==> src/rtl/fifo_block_packer.sv <==
// Packs show-ahead FIFO bytes MSB-first into fixed-width blocks for the RSA core.
// Partial blocks are closed (zero-padded) on flush or after an idle timeout.
module fifo_block_packer #(
  parameter int BLOCK_BYTES  = 4,
  parameter int IDLE_TIMEOUT = 1000,
  parameter int CNT_W        = 8
) (
  input  logic                     clk,
  input  logic                     rst,
  input  logic                     fifo_empty,
  input  logic [7:0]               fifo_data,
  output logic                     fifo_rd_en,
  input  logic                     flush,
  output logic [BLOCK_BYTES*8-1:0] blk_data,
  output logic [CNT_W-1:0]         blk_nbytes,
  output logic                     blk_valid,
  input  logic                     blk_ready,
  output logic                     blk_partial
);

  localparam int BW   = BLOCK_BYTES * 8;
  localparam int BC_W = $clog2(BLOCK_BYTES + 1);
  localparam int IC_W = (IDLE_TIMEOUT > 1) ? $clog2(IDLE_TIMEOUT) : 1;
  localparam logic [BC_W-1:0] BC_FULL = BC_W'(BLOCK_BYTES);
  localparam logic [IC_W-1:0] IC_LAST = IC_W'((IDLE_TIMEOUT > 0) ? IDLE_TIMEOUT - 1 : 0);

  typedef enum logic {
    COLLECT = 1'b0,
    PRESENT = 1'b1
  } state_e;

  state_e            state_q, state_d;
  logic [BC_W-1:0]   byte_cnt_q, byte_cnt_d;
  logic [IC_W-1:0]   idle_cnt_q, idle_cnt_d;
  logic [BW-1:0]     shreg_q, shreg_d;
  logic [BW-1:0]     blk_data_q, blk_data_d;
  logic [CNT_W-1:0]  blk_nbytes_q, blk_nbytes_d;
  logic              blk_valid_q, blk_valid_d;
  logic              blk_partial_q, blk_partial_d;
  logic              timeout_s;

  // Pop is combinational so the FIFO head advances on the capturing edge.
  assign fifo_rd_en  = (state_q == COLLECT) && !fifo_empty && !rst;
  assign blk_data    = blk_data_q;
  assign blk_nbytes  = blk_nbytes_q;
  assign blk_valid   = blk_valid_q;
  assign blk_partial = blk_partial_q;

  always_comb begin
    state_d       = state_q;
    byte_cnt_d    = byte_cnt_q;
    idle_cnt_d    = idle_cnt_q;
    shreg_d       = shreg_q;
    blk_data_d    = blk_data_q;
    blk_nbytes_d  = blk_nbytes_q;
    blk_valid_d   = blk_valid_q;
    blk_partial_d = blk_partial_q;
    timeout_s     = 1'b0;
    case (state_q)
      COLLECT: begin
        if (fifo_rd_en) begin
          for (int i = 0; i < BLOCK_BYTES; i++) begin
            if (BC_W'(i) == byte_cnt_q) begin
              shreg_d[(BLOCK_BYTES-1-i)*8 +: 8] = fifo_data;
            end else begin
              shreg_d[(BLOCK_BYTES-1-i)*8 +: 8] = shreg_q[(BLOCK_BYTES-1-i)*8 +: 8];
            end
          end
          byte_cnt_d = byte_cnt_q + 1'b1;
        end else begin
          byte_cnt_d = byte_cnt_q;
        end
        // With the timeout disabled the idle counter stays parked at zero.
        if (fifo_rd_en || (byte_cnt_q == '0) || (IDLE_TIMEOUT == 0)) begin
          idle_cnt_d = '0;
        end else begin
          idle_cnt_d = idle_cnt_q + 1'b1;
        end
        timeout_s = (IDLE_TIMEOUT != 0) && !fifo_rd_en &&
                    (byte_cnt_q != '0) && (idle_cnt_q == IC_LAST);
        if ((byte_cnt_d == BC_FULL) || ((flush || timeout_s) && (byte_cnt_d != '0))) begin
          blk_data_d    = shreg_d;
          blk_nbytes_d  = CNT_W'(byte_cnt_d);
          blk_partial_d = (byte_cnt_d != BC_FULL);
          blk_valid_d   = 1'b1;
          idle_cnt_d    = '0;
          state_d       = PRESENT;
        end else begin
          state_d = COLLECT;
        end
      end
      PRESENT: begin
        if (blk_valid_q && blk_ready) begin
          blk_valid_d = 1'b0;
          byte_cnt_d  = '0;
          idle_cnt_d  = '0;
          shreg_d     = '0;
          state_d     = COLLECT;
        end else begin
          state_d = PRESENT;
        end
      end
      default: begin
        state_d = COLLECT;
      end
    endcase
  end

  always_ff @(posedge clk or posedge rst) begin
    if (rst) begin
      state_q       <= COLLECT;
      byte_cnt_q    <= '0;
      idle_cnt_q    <= '0;
      shreg_q       <= '0;
      blk_data_q    <= '0;
      blk_nbytes_q  <= '0;
      blk_valid_q   <= 1'b0;
      blk_partial_q <= 1'b0;
    end else begin
      state_q       <= state_d;
      byte_cnt_q    <= byte_cnt_d;
      idle_cnt_q    <= idle_cnt_d;
      shreg_q       <= shreg_d;
      blk_data_q    <= blk_data_d;
      blk_nbytes_q  <= blk_nbytes_d;
      blk_valid_q   <= blk_valid_d;
      blk_partial_q <= blk_partial_d;
    end
  end

endmodule

==> config.mk <==
export PLATFORM = asap7
export DESIGN_NAME = fifo_block_packer
export DESIGN_NICKNAME = d
export VERILOG_FILES = /design/src/rtl/fifo_block_packer.sv
export SDC_FILE = /design/constraint.sdc
export NUM_CORES = 1
export LEC_CHECK = 0
export BUFFER_PORTS_ARGS = -buffer_cell BUFx3_ASAP7_75t_R
export CAP_MARGIN = 20
export CORE_UTILIZATION = 48
export CORNER = TC
export DETAILED_ROUTE_END_ITERATION = 8
export GPL_TIMING_DRIVEN = 0
export PLACE_DENSITY = 0.69
export SYNTH_ARGS = -nofsm -noshare
export SYNTH_HDL_FRONTEND = slang
export SYNTH_SLANG_ARGS = --single-unit
==> constraint.sdc <==
# times in ps, capacitances in fF
create_clock -name clk -period 650 [get_ports clk]
set_clock_uncertainty 10 [all_clocks]
set_input_delay 130 -clock clk [delete_from_list [all_inputs] [get_ports clk]]
set_output_delay 130 -clock clk [all_outputs]
set_load 5 [all_outputs]
# Yosys cells after proc, flatten, opt, wreduce, memory -nomap -nowiden
# Cells that the tools add are included.
# W data, S select, Z words.
[op_classes]
add_sub_neg = 2
n_eq_ne = 8
mux = 21
bitwise = 1
reduce_logical = 17
[ops]
columns = ["cell", "n"]
rows = [
  ["$mux W32", 2],
  ["$pmux W32 S2", 1],
  ["$mux W8", 4],
  ["$mux W10", 3],
  ["$pmux W10 S2", 1],
  ["$add A10 B1 Y10 const B", 1],
  ["$eq A10 B10 Y1 const B", 1],
  ["$mux W3", 3],
  ["$eq A2 B3 Y1 const A", 2],
  ["$logic_and A1 B1 Y1", 6],
  ["$pmux W3 S2", 1],
  ["$reduce_bool A3 Y1", 2],
  ["$mux W1", 4],
  ["$ne A2 B1 Y1 const B", 2],
  ["$pmux W1 S2", 2],
  ["$reduce_and A2 Y1", 2],
  ["$add A3 B1 Y3 const B", 1],
  ["$eq A1 B3 Y1 const A", 1],
  ["$eq A3 B3 Y1 const B", 1],
  ["$logic_not A1 Y1", 3],
  ["$logic_not A3 Y1", 1],
  ["$logic_or A1 B1 Y1", 3],
  ["$ne A3 B3 Y1 const B", 1],
  ["$not A1 Y1", 1],
]
[totals]
ff_bits = 83
out_inout_bits = 43
elab_cells = 57

# Depth between registers and ports, before layout
# Gate-level depths: netlist of run 1.
[logic_depth]
word_depth = 11
depth_mapped = 10
mapped_depth_nobuf = 6

# Worst setup path after synthesis of run 1
# No wires, ideal clock.
[synth_path]
path_kind = "input to register"
start = "input fifo_empty"
end = "register blk_data_q[10] (netlist: blk_data[10])"
setup_time_ps = 18.8
arrival_ps = 339.4
required_time_ps = 621.2
path_slack_ps = 281.8
path_stages = 8
path_buffers = 2
cell_sequence = "NOR2x2 AND5x1 BUFx3 OR3x1 AO21x2 NAND2x2 BUFx3 OA21x2"
[synth_between]
elab_chain_cells = 10
elab_cells_between_ends = 15
[synth_lines]
columns = ["item", "line_no", "rtl"]
rows = [
  ["start: declaration", "10", "input logic fifo_empty,"],
  ["$logic_not A1 Y1 *", "43", "assign fifo_rd_en = (state_q == COLLECT) && !fifo_empty && !rst;"],
  ["$logic_and A1 B1 Y1 * (2 in series)", "43", ""],
  ["parallel branches: the longest is 7 deep, another holds $mux W3", "-", ""],
  ["end signal: assignment", "124", "blk_data_q <= blk_data_d;"],
  ["end: declaration", "36", "logic [BW-1:0] blk_data_q, blk_data_d;"],
]
# Mark *: on every way between the ends. The select of a mux whose other input is x is not followed.
# A chain may end at the register's enable or synchronous reset.

# Worst setup path in the final report of run 1
[layout_path]
start = "input rst"
end = "output fifo_rd_en"
[layout_between]
elab_chain_cells = 2
[layout_lines]
columns = ["item", "line_no", "rtl"]
rows = [
  ["start: declaration", "9", "input logic rst,"],
  ["$logic_not A1 Y1 (no line)", "-", ""],
  ["$logic_and A1 B1 Y1", "43", ""],
  ["end: declaration", "12", "output logic fifo_rd_en,"],
]
# No other way between the ends.

==> impl_metrics.toml, run 1 <==
[status]
status = "finished clean"

[logic_synthesis]
synthTopCellsByCount = "DFFASRHQNx1, INVx1, OA21x2, AO21x1, AOI21x1"
async_reset_ff_share_pct = 100
yosysUniqueCellTypes = 37
yosysMostFrequentCell = "DFFASRHQNx1"
yosys_warnings = 1
yosysTopAreaCell = "DFFASRHQNx1"
synthesis.area_um2 = 63.2
ys_seq_area_share_pct = 49.8
ys_ff_latch = 83
syn_area_per_cell_um2 = 0.149
synthCells = 424
synth_top_area_share_pct = 49.8
ys.flop_type = "DFFASRHQNx1"
synth.area.top_cells = "DFFASRHQNx1, OA21x2, AO21x1, AOI21x1, INVx1"

[route]
final_antenna_net_count = 0
drt-total-wl_mm = 1.27
drcViolationCount = 0
via_per_inst = 6.67
drt-pass1-iter-count = 3
vias = 4407
routedWlPerCell_um = 1.93
drt_iter0_drc = 123

[sta]
slew_viol_final = 0
grt_setup_unrepaired = "no"
fmaxAchievable_ghz = 2.71
hold_viol = 0
min_period_ps = 368
fin_crit_sh_pct = 56.7
worst_pin_slew_ps = 105
slew_headroom_pct = 67.2
tns_ps = 0
worst_slack_ps = 282
setup_viol = 0

[setup_path]
slowest_stage = "AND2x2"
critical_path.max_stage_delay_ps = 31
worstPathArrival_ps = 229
required_ps = 510
crit_chain = "BUFx3 -> NOR2x2 -> AND2x2 -> BUFx3"
path_max_fanout = 8
crit_top_cell = "BUFx3"
cp-end-kind = "output port"
critPathKind = "input pin to output port"
start_kind = "input pin"
reg2reg_depth = 8

[clock_tree]
cts_tree = "built"
h-tree-depth = 3
postCtsSetupRepairBufs = 0
clock-root-buffer = "BUFx4"
postCtsHoldBufs = 0
cts_buffer_depth = 2
clock_latency_ps = 64
cts_made_buffers = 9
clock_sinks = 83
cts_resized = 0
path_clk_slew_ps = 23

[final_layout]
antennaDiodeCount = 0
fin_area_um2 = 76.6
final_nets = 586
syn2layout_area_growth_pct = 21.2
drive_above_1_share_pct = 28.1

[placed_design]
dpl-instance-area_um2 = 74.7
place_ws_ps = 235
place.gp.congestion = 0.560
dp_hpwl_um = 922
portBuffers = 50

[global_routing]
grt_max_degree = 43
grt-ovfl-total = 0
grt_pass1_wl_mm = 2.04
grt_pass1_vias = 3992
grtUsageTotal_pct = 8.97

[die]
placementRows = 42
num_io_pins = 56
die_h_um = 13.5
chipWidth_um = 13.5
start_util_pct = 48.7
dieArea_um2 = 182
core-area_um2 = 130

[pwr]
leakagePower_nw = 54.7
vdd_ir_drop_max_mv = 3.13
power.total_uw = 836
powerDensity_nw_per_um2 = 10900

[hold_path]
hold_depth = 1
hp-class = "flop to flop"

[flow_run]
max_cap_violations = 0
[placed cells by master (no fill, tap or decap), drive strengths merged]
master     count
AND2           2
AND3          22
AND4           4
AND5           2
AO21          37
AO22          13
AO221          1
AO32           8
AOI21         24
AOI211         2
BUF          103
DFFASRHQN     83
INV           65
NAND2         24
NOR2          16
NOR3           1
OA21          42
OAI21         11
OAI22         15
OR2            4
OR3            6
OR4            2
OR5            1
TIEHI         83
TIELO          5
XNOR2          1
[layout make-up]
cell class | count | area [µm²]
Clock buffer | 15 | 1.92
Timing Repair Buffer | 52 | 5.25
Buffer | 36 | 3.73
Tap cell | 84 | 2.45
Tie cell | 88 | 3.85
Sequential cell | 83 | 31.5
Inverter | 65 | 2.93
Fill cell | 686 | 53.2
Multi-Input combinational cell | 238 | 25.0
[critical path, delay by kind of cell]
family        cells  cell delay [ps]
simple gates      2               51
buf+inv           2               45
[layer usage]
layer  GRT usage, %  wire length [µm]
M5             3.53                46
M6                0                 0
M2             20.6               467
M4             2.03               121
M7                0                 0
M3             18.0               638
[kinds of logic after synthesis]
logic type | share of synthesized area, %
AOI/OAI and AO/OA | 26.8
xor gates and xnor gates | 0.254
buffers and inverters | 10.5
DFF | 49.8
and+or+nand+nor | 12.5
other | 0.138
[worst paths after layout]
kind | startpoint | slack, ps | end
setup / recovery | rst | 282 | fifo_rd_en
hold / removal | shreg_q[31]$_DFFE_PP0P_ | 46 | shreg_q[31]$_DFFE_PP0P_
setup reg to reg | idle_cnt_q[7]$_DFFE_PP0P_ | 298 | blk_data[9]$_DFFE_PP0P_
hold reg to reg | shreg_q[31]$_DFFE_PP0P_ | 46 | shreg_q[31]$_DFFE_PP0P_
max in group asynchronous | rst | 513 | shreg_q[29]$_DFFE_PP0P_
min in group asynchronous | rst | 81 | blk_data[15]$_DFFE_PP0P_
[report_power, final]
group / leakage (nW) / switching (mW) / internal, mW / total, mW
logic: 39.0 / 0.257 / 0.206 / 0.463
clock network: 2.47 / 0.0486 / 0.0545 / 0.103
registers: 13.3 / 0.0433 / 0.227 / 0.270
[sequential cells by signal, summed over array words and instances, names as in the netlist]
name / flops
shreg_q: 32
blk_valid: 1
state_q: 1
idle_cnt_q: 10
byte_cnt_q: 3
blk_data: 32
blk_nbytes: 3
blk_partial: 1
[per-stage QoR]
step                      instances  util [%]  hold slack (ps)
final                           661      59.0             45.9
after detailed placement        646      57.5             46.4
after global placement          644      56.9             46.2
after floorplan                 510         -             44.9
after CTS                       661      59.0             45.6
after global routing            661      59.0             47.3
No activity file was read; power rests on OpenSTA's default activity.
==> run 2, diff against run 1 <==
ABC_AREA = 1   (was unset)
clock period = 358 ps   (was 650 ps; I/O delays follow)
==> impl_metrics.toml, run 2 <==
[status]
status = "finished clean"

[pwr]
vdd_ir_drop_max_mv = 3.29
leakagePower_nw = 62.2
powerDensity_nw_per_um2 = 14900

[final_layout]
mostFrequentLayoutCells = "NAND2x1, DFFASRHQNx1, TIEHIx1"
syn2layout_area_growth_pct = 18.9
final_common_cell = "NAND2x1"
final_nets = 668
fin_area_um2 = 83.3
antennaDiodeCount = 0
drive_above_1_share_pct = 22.1
final_util_pct = 58.3

[logic_synthesis]
synthTopCellsByCount = "NAND2x1, DFFASRHQNx1, INVx1, OAI21x1, NOR2x1"
syn_area_per_cell_um2 = 0.139
yosysUniqueCellTypes = 28
synth_top_area_share_pct = 44.9
yosysMostFrequentCell = "NAND2x1"
ys.flop_type = "DFFASRHQNx1"
yosysTopAreaCell = "DFFASRHQNx1"
yosys_warnings = 1
ys_ff_latch = 83
async_reset_ff_share_pct = 100
ys_seq_area_share_pct = 44.9
synth.area.top_cells = "DFFASRHQNx1, NAND2x1, OAI21x1, NAND2x2, INVx1"
synthCells = 504
synthesis.area_um2 = 70.1

[route]
drcViolationCount = 0
final_antenna_net_count = 0
routedWlPerCell_um = 1.72
drt-total-wl_mm = 1.28
drt_iter0_drc = 65
vias = 4585
via_per_inst = 6.13
drt-pass1-iter-count = 4

[global_routing]
grt_pass1_vias = 4326
grt_pass1_wl_mm = 2.13
m2_usage_pct = 20.3
grt_max_degree = 85
busiest_layer = "M2"
grt_util_m4_pct = 2.39
grt-ovfl-total = 0
grtUsageTotal_pct = 8.50
use_m3_pct = 16.2

[setup_path]
cp-end-kind = "output port"
endpoint = "fifo_rd_en"
path_max_fanout = 10
worstPathArrival_ps = 264
worstSetupStartpoint = "state_q$_DFF_PP0_"
start_kind = "flop"
rrSetupSlack_ps = 17
reg2reg_depth = 10
r2r_start = "state_q$_DFF_PP0_"
regToRegEndpoint = "blk_nbytes[1]$_DFFE_PP0P_"
required_ps = 276
critPathKind = "flop to output port"

[clock_tree]
cts_buffer_depth = 2
cts_tree = "built"
clock_latency_ps = 66
postCtsHoldBufs = 0
clock-root-buffer = "BUFx4"
clock_sinks = 83
cts_made_buffers = 9
h-tree-depth = 3
path_clk_slew_ps = 26

[die]
chipWidth_um = 14.1
die_h_um = 14.1
dieArea_um2 = 198
core-area_um2 = 143
placementRows = 44
start_util_pct = 49.0
num_io_pins = 56

[placed_design]
dp_hpwl_um = 927
portBuffers = 50
place.gp.congestion = 0.574
dpl-instance-area_um2 = 81.1

[flow_run]
max_cap_violations = 0

[sta]
hold_viol = 0
min_period_ps = 345
grt_setup_unrepaired = "yes"
fmaxAchievable_ghz = 2.90
slew_viol_final = 0
slew_headroom_pct = 48.5
hold_slack_ps = 8.73
worst_pin_slew_ps = 165
fin_crit_sh_pct = 96.4
setup_viol = 0

[hold_path]
hp-class = "input pin to asynchronous set/reset pin"
==> run 2: changes by cell type in the layout (fill, tap and decap cells not counted), sizes merged, moves of 15 or more <==
cell	before	now
NAND2	24	151
OA21	42	2
OAI21	11	40
AOI21	24	5
NOR2	16	35
OAI22	15	0
==> run 2: what timing repair did <==
| action | CTS | global route |
|---|---|---|
| setup endpoints to repair | 31 | 1 |
| setup buffers | 4 | 0 |
| pin swaps | 2 | 1 |
| resized for setup | 1 | 2 |
==> run 2: routing by layer <==
metal / vias up / wire length, µm
M7: - / 0
M6: 0 / 0
M5: 0 / 40
M4: 41 / 100
M3: 237 / 611
M2: 2544 / 532
M1: 1763 / -
==> run 2: report_power, final <==
group          internal, mW  switching (mW)
registers             0.328          0.0450
clock network        0.0839          0.0962
logic                 0.251           0.436
total                 0.663           0.577
==> run 2: how the worst min path moves through the flow <==
stage | end | slack [ps] | depth (start not counted)
after floorplan | blk_nbytes[2]$_DFFE_PP0P_ | 46 | 1
after global placement | blk_nbytes[2]$_DFFE_PP0P_ | 51 | 1
after detailed placement | blk_nbytes[2]$_DFFE_PP0P_ | 50 | 1
after CTS | blk_valid$_DFFE_PP0P_ | 13 | 3
after global routing | blk_valid$_DFFE_PP0P_ | 12 | 3
final | blk_partial$_DFFE_PP0P_ | 9 | 2
==> run 2: worst max-delay path, cell delays in order, from the launching register on <==
cell	delay, ps
DFFASRHQNx1	64
BUFx6f	26
INVx4	12
NOR3x2	28
BUFx4f	36
BUFx3	27
==> run 2: cells by family after synthesis <==
kind of cell	count (synthesis)	synth area share [%]
and+or+nand+nor	220	30.9
xor gates and xnor gates	4	0.915
other	2	0.125
DFF	83	44.9
buffers and inverters	102	8.47
AOI/OAI and AO/OA	93	14.7
==> run 2: cell type report <==
cell class | instances | area [µm²]
tie | 88 | 3.85
inverter | 72 | 3.47
fill | 801 | 59.7
multi-input combinational | 317 | 32.6
tap | 88 | 2.57
clock inverter | 3 | 0.219
buffer | 30 | 2.80
timing repair buffer | 54 | 4.78
clock buffer | 13 | 1.57
sequential | 83 | 31.5
==> run 2: stage by stage <==
step | cells | TNS [ps] | worst slack, ps | total power, mW
after floorplan | 590 | 0 | 0.635 | 0.929
after global placement | 728 | -3587 | -76.3 | 1.05
after detailed placement | 728 | -3623 | -78.0 | 1.06
after CTS | 748 | 0 | 6.81 | 1.25
after global routing | 748 | -0.801 | -0.801 | 1.29
final | 748 | 0 | 12.9 | 1.24
==> run 3, diff against run 2 <==
CORE_UTILIZATION = 40   (was 48)
PLACE_DENSITY = unset   (was 0.69)
==> impl_metrics.toml, run 3 (same netlist as run 2, synthesis figures left out) <==
[final_layout]
syn2layout_area_growth_pct = 19.6
num-fill-cells = 914
mostFrequentLayoutCells = "NAND2x1, DFFASRHQNx1, TIEHIx1"
final_nets = 670
antennaDiodeCount = 0
final_common_cell = "NAND2x1"
multi_input_area_um2 = 32.7
final_cells = 758
final_util_pct = 49.1
seqCellArea_um2 = 31.5
fin_area_um2 = 83.8
drive_above_1_share_pct = 22.5

[global_routing]
grt_max_degree = 85
grt_pass1_wl_mm = 2.18
grtUsageTotal_pct = 7.41
grt_pass1_vias = 4396
grt-ovfl-total = 0

[die]
dieArea_um2 = 232
core-area_um2 = 171
num_io_pins = 56
placementRows = 48
die_h_um = 15.2
start_util_pct = 41.1
chipWidth_um = 15.2

[sta]
fin_crit_sh_pct = 96.6
worst_pin_slew_ps = 133
tns_ps = 0
slew_headroom_pct = 58.5
hold_viol = 0
worst_slack_ps = 12.2
setup_viol = 0
hold_slack_ps = 12.9
min_period_ps = 346
fmaxAchievable_ghz = 2.89
slew_viol_final = 0

[clock_tree]
h-tree-depth = 3
cts_tree = "built"
clock_latency_ps = 65
clock_sinks = 83
cts_made_buffers = 9
clock-root-buffer = "BUFx4"
postCtsHoldBufs = 0
cts_buffer_depth = 2
path_clk_slew_ps = 27

[setup_path]
cp-end-kind = "flop"
r2r_start = "state_q$_DFF_PP0_"
regToRegEndpoint = "blk_data[6]$_DFFE_PP0P_"
rrSetupSlack_ps = 12
required_ps = 396
worstPathArrival_ps = 384
start_kind = "flop"
reg2reg_depth = 11
path_max_fanout = 10
critPathKind = "flop to flop"

[pwr]
power.total_mw = 1.24
leakagePower_nw = 62.5
powerDensity_nw_per_um2 = 14800
vdd_ir_drop_max_mv = 3.48

[placed_design]
place.gp.congestion = 0.569
dpl-instance-area_um2 = 81.3
place_ws_ps = -75.3
portBuffers = 50
dp_cells = 736
dp_hpwl_um = 948

[route]
vias = 4573
routedWlPerCell_um = 1.77
drt-total-wl_mm = 1.34
drt-pass1-iter-count = 2
drt_iter0_drc = 65
via_per_inst = 6.03
drcViolationCount = 0
final_antenna_net_count = 0

[hold_path]
hp-class = "input pin to asynchronous set/reset pin"

[status]
status = "finished clean"

[flow_run]
max_cap_violations = 0
==> run 3: layer usage <==
metal / track usage (%) / vias to the layer above / routed length [µm] / part of all wire, %
M5: 2.50 / 0 / 41 / 3.1
M6: 0 / 0 / 0 / 0
M3: 14.2 / 177 / 652 / 49
M7: 0 / - / 0 / 0
M4: 2.03 / 40 / 92 / 6.9
M1: - / 1766 / - / -
M2: 17.7 / 2590 / 556 / 41
==> run 3: where the power goes <==
part           leakage (nW)  switching [mW]  internal, mW
Sequential             12.3          0.0444         0.328
Combinational          48.1           0.439         0.252
Clock                  2.11           0.101        0.0730
==> run 3: worst max path at each step <==
stage                 startpoint                       end  slack [ps]  cells past startpoint
5_1_grt        state_q$_DFF_PP0_   blk_data[6]$_DFFE_PP0P_          -2                     12
6_report       state_q$_DFF_PP0_   blk_data[6]$_DFFE_PP0P_          12                     11
4_1_cts        state_q$_DFF_PP0_                fifo_rd_en           6                      5
3_3_place_gp                 rst  blk_data[21]$_DFFE_PP0P_         -75                     11
3_5_place_dp                 rst  blk_data[25]$_DFFE_PP0P_         -75                     11
2_1_floorplan                rst  blk_data[18]$_DFFE_PP0P_         0.6                     10
==> run 3: area by class of cell <==
class / count / share of cell area (%)
buffer: 30 / 3.37
clock buffer: 11 / 1.55
clock inverter: 5 / 0.504
inverter: 72 / 4.14
multi-input combinational: 317 / 39.1
sequential: 83 / 37.5
tap: 96 / 3.34
tie: 88 / 4.59
timing repair buffer: 56 / 5.90
==> run 3: repair_timing <==
action,CTS,global route
resized for setup,1,4
hold endpoints to repair,0,0
cloned,0,1
pin swaps,2,3
endpoints found under the setup margin,31,21
setup buffers,2,3
==> run 3: worst max-delay path, stage by stage (launching register included) <==
cell	delay, ps
DFFASRHQNx1	64
BUFx6f	27
INVx4	13
NOR3x2	29
XOR2x2	45
NOR2x2	18
NOR2x1	17
OAI21x1	16
BUFx6f	23
BUFx2	32
NAND2x1	18
NAND2x2	12
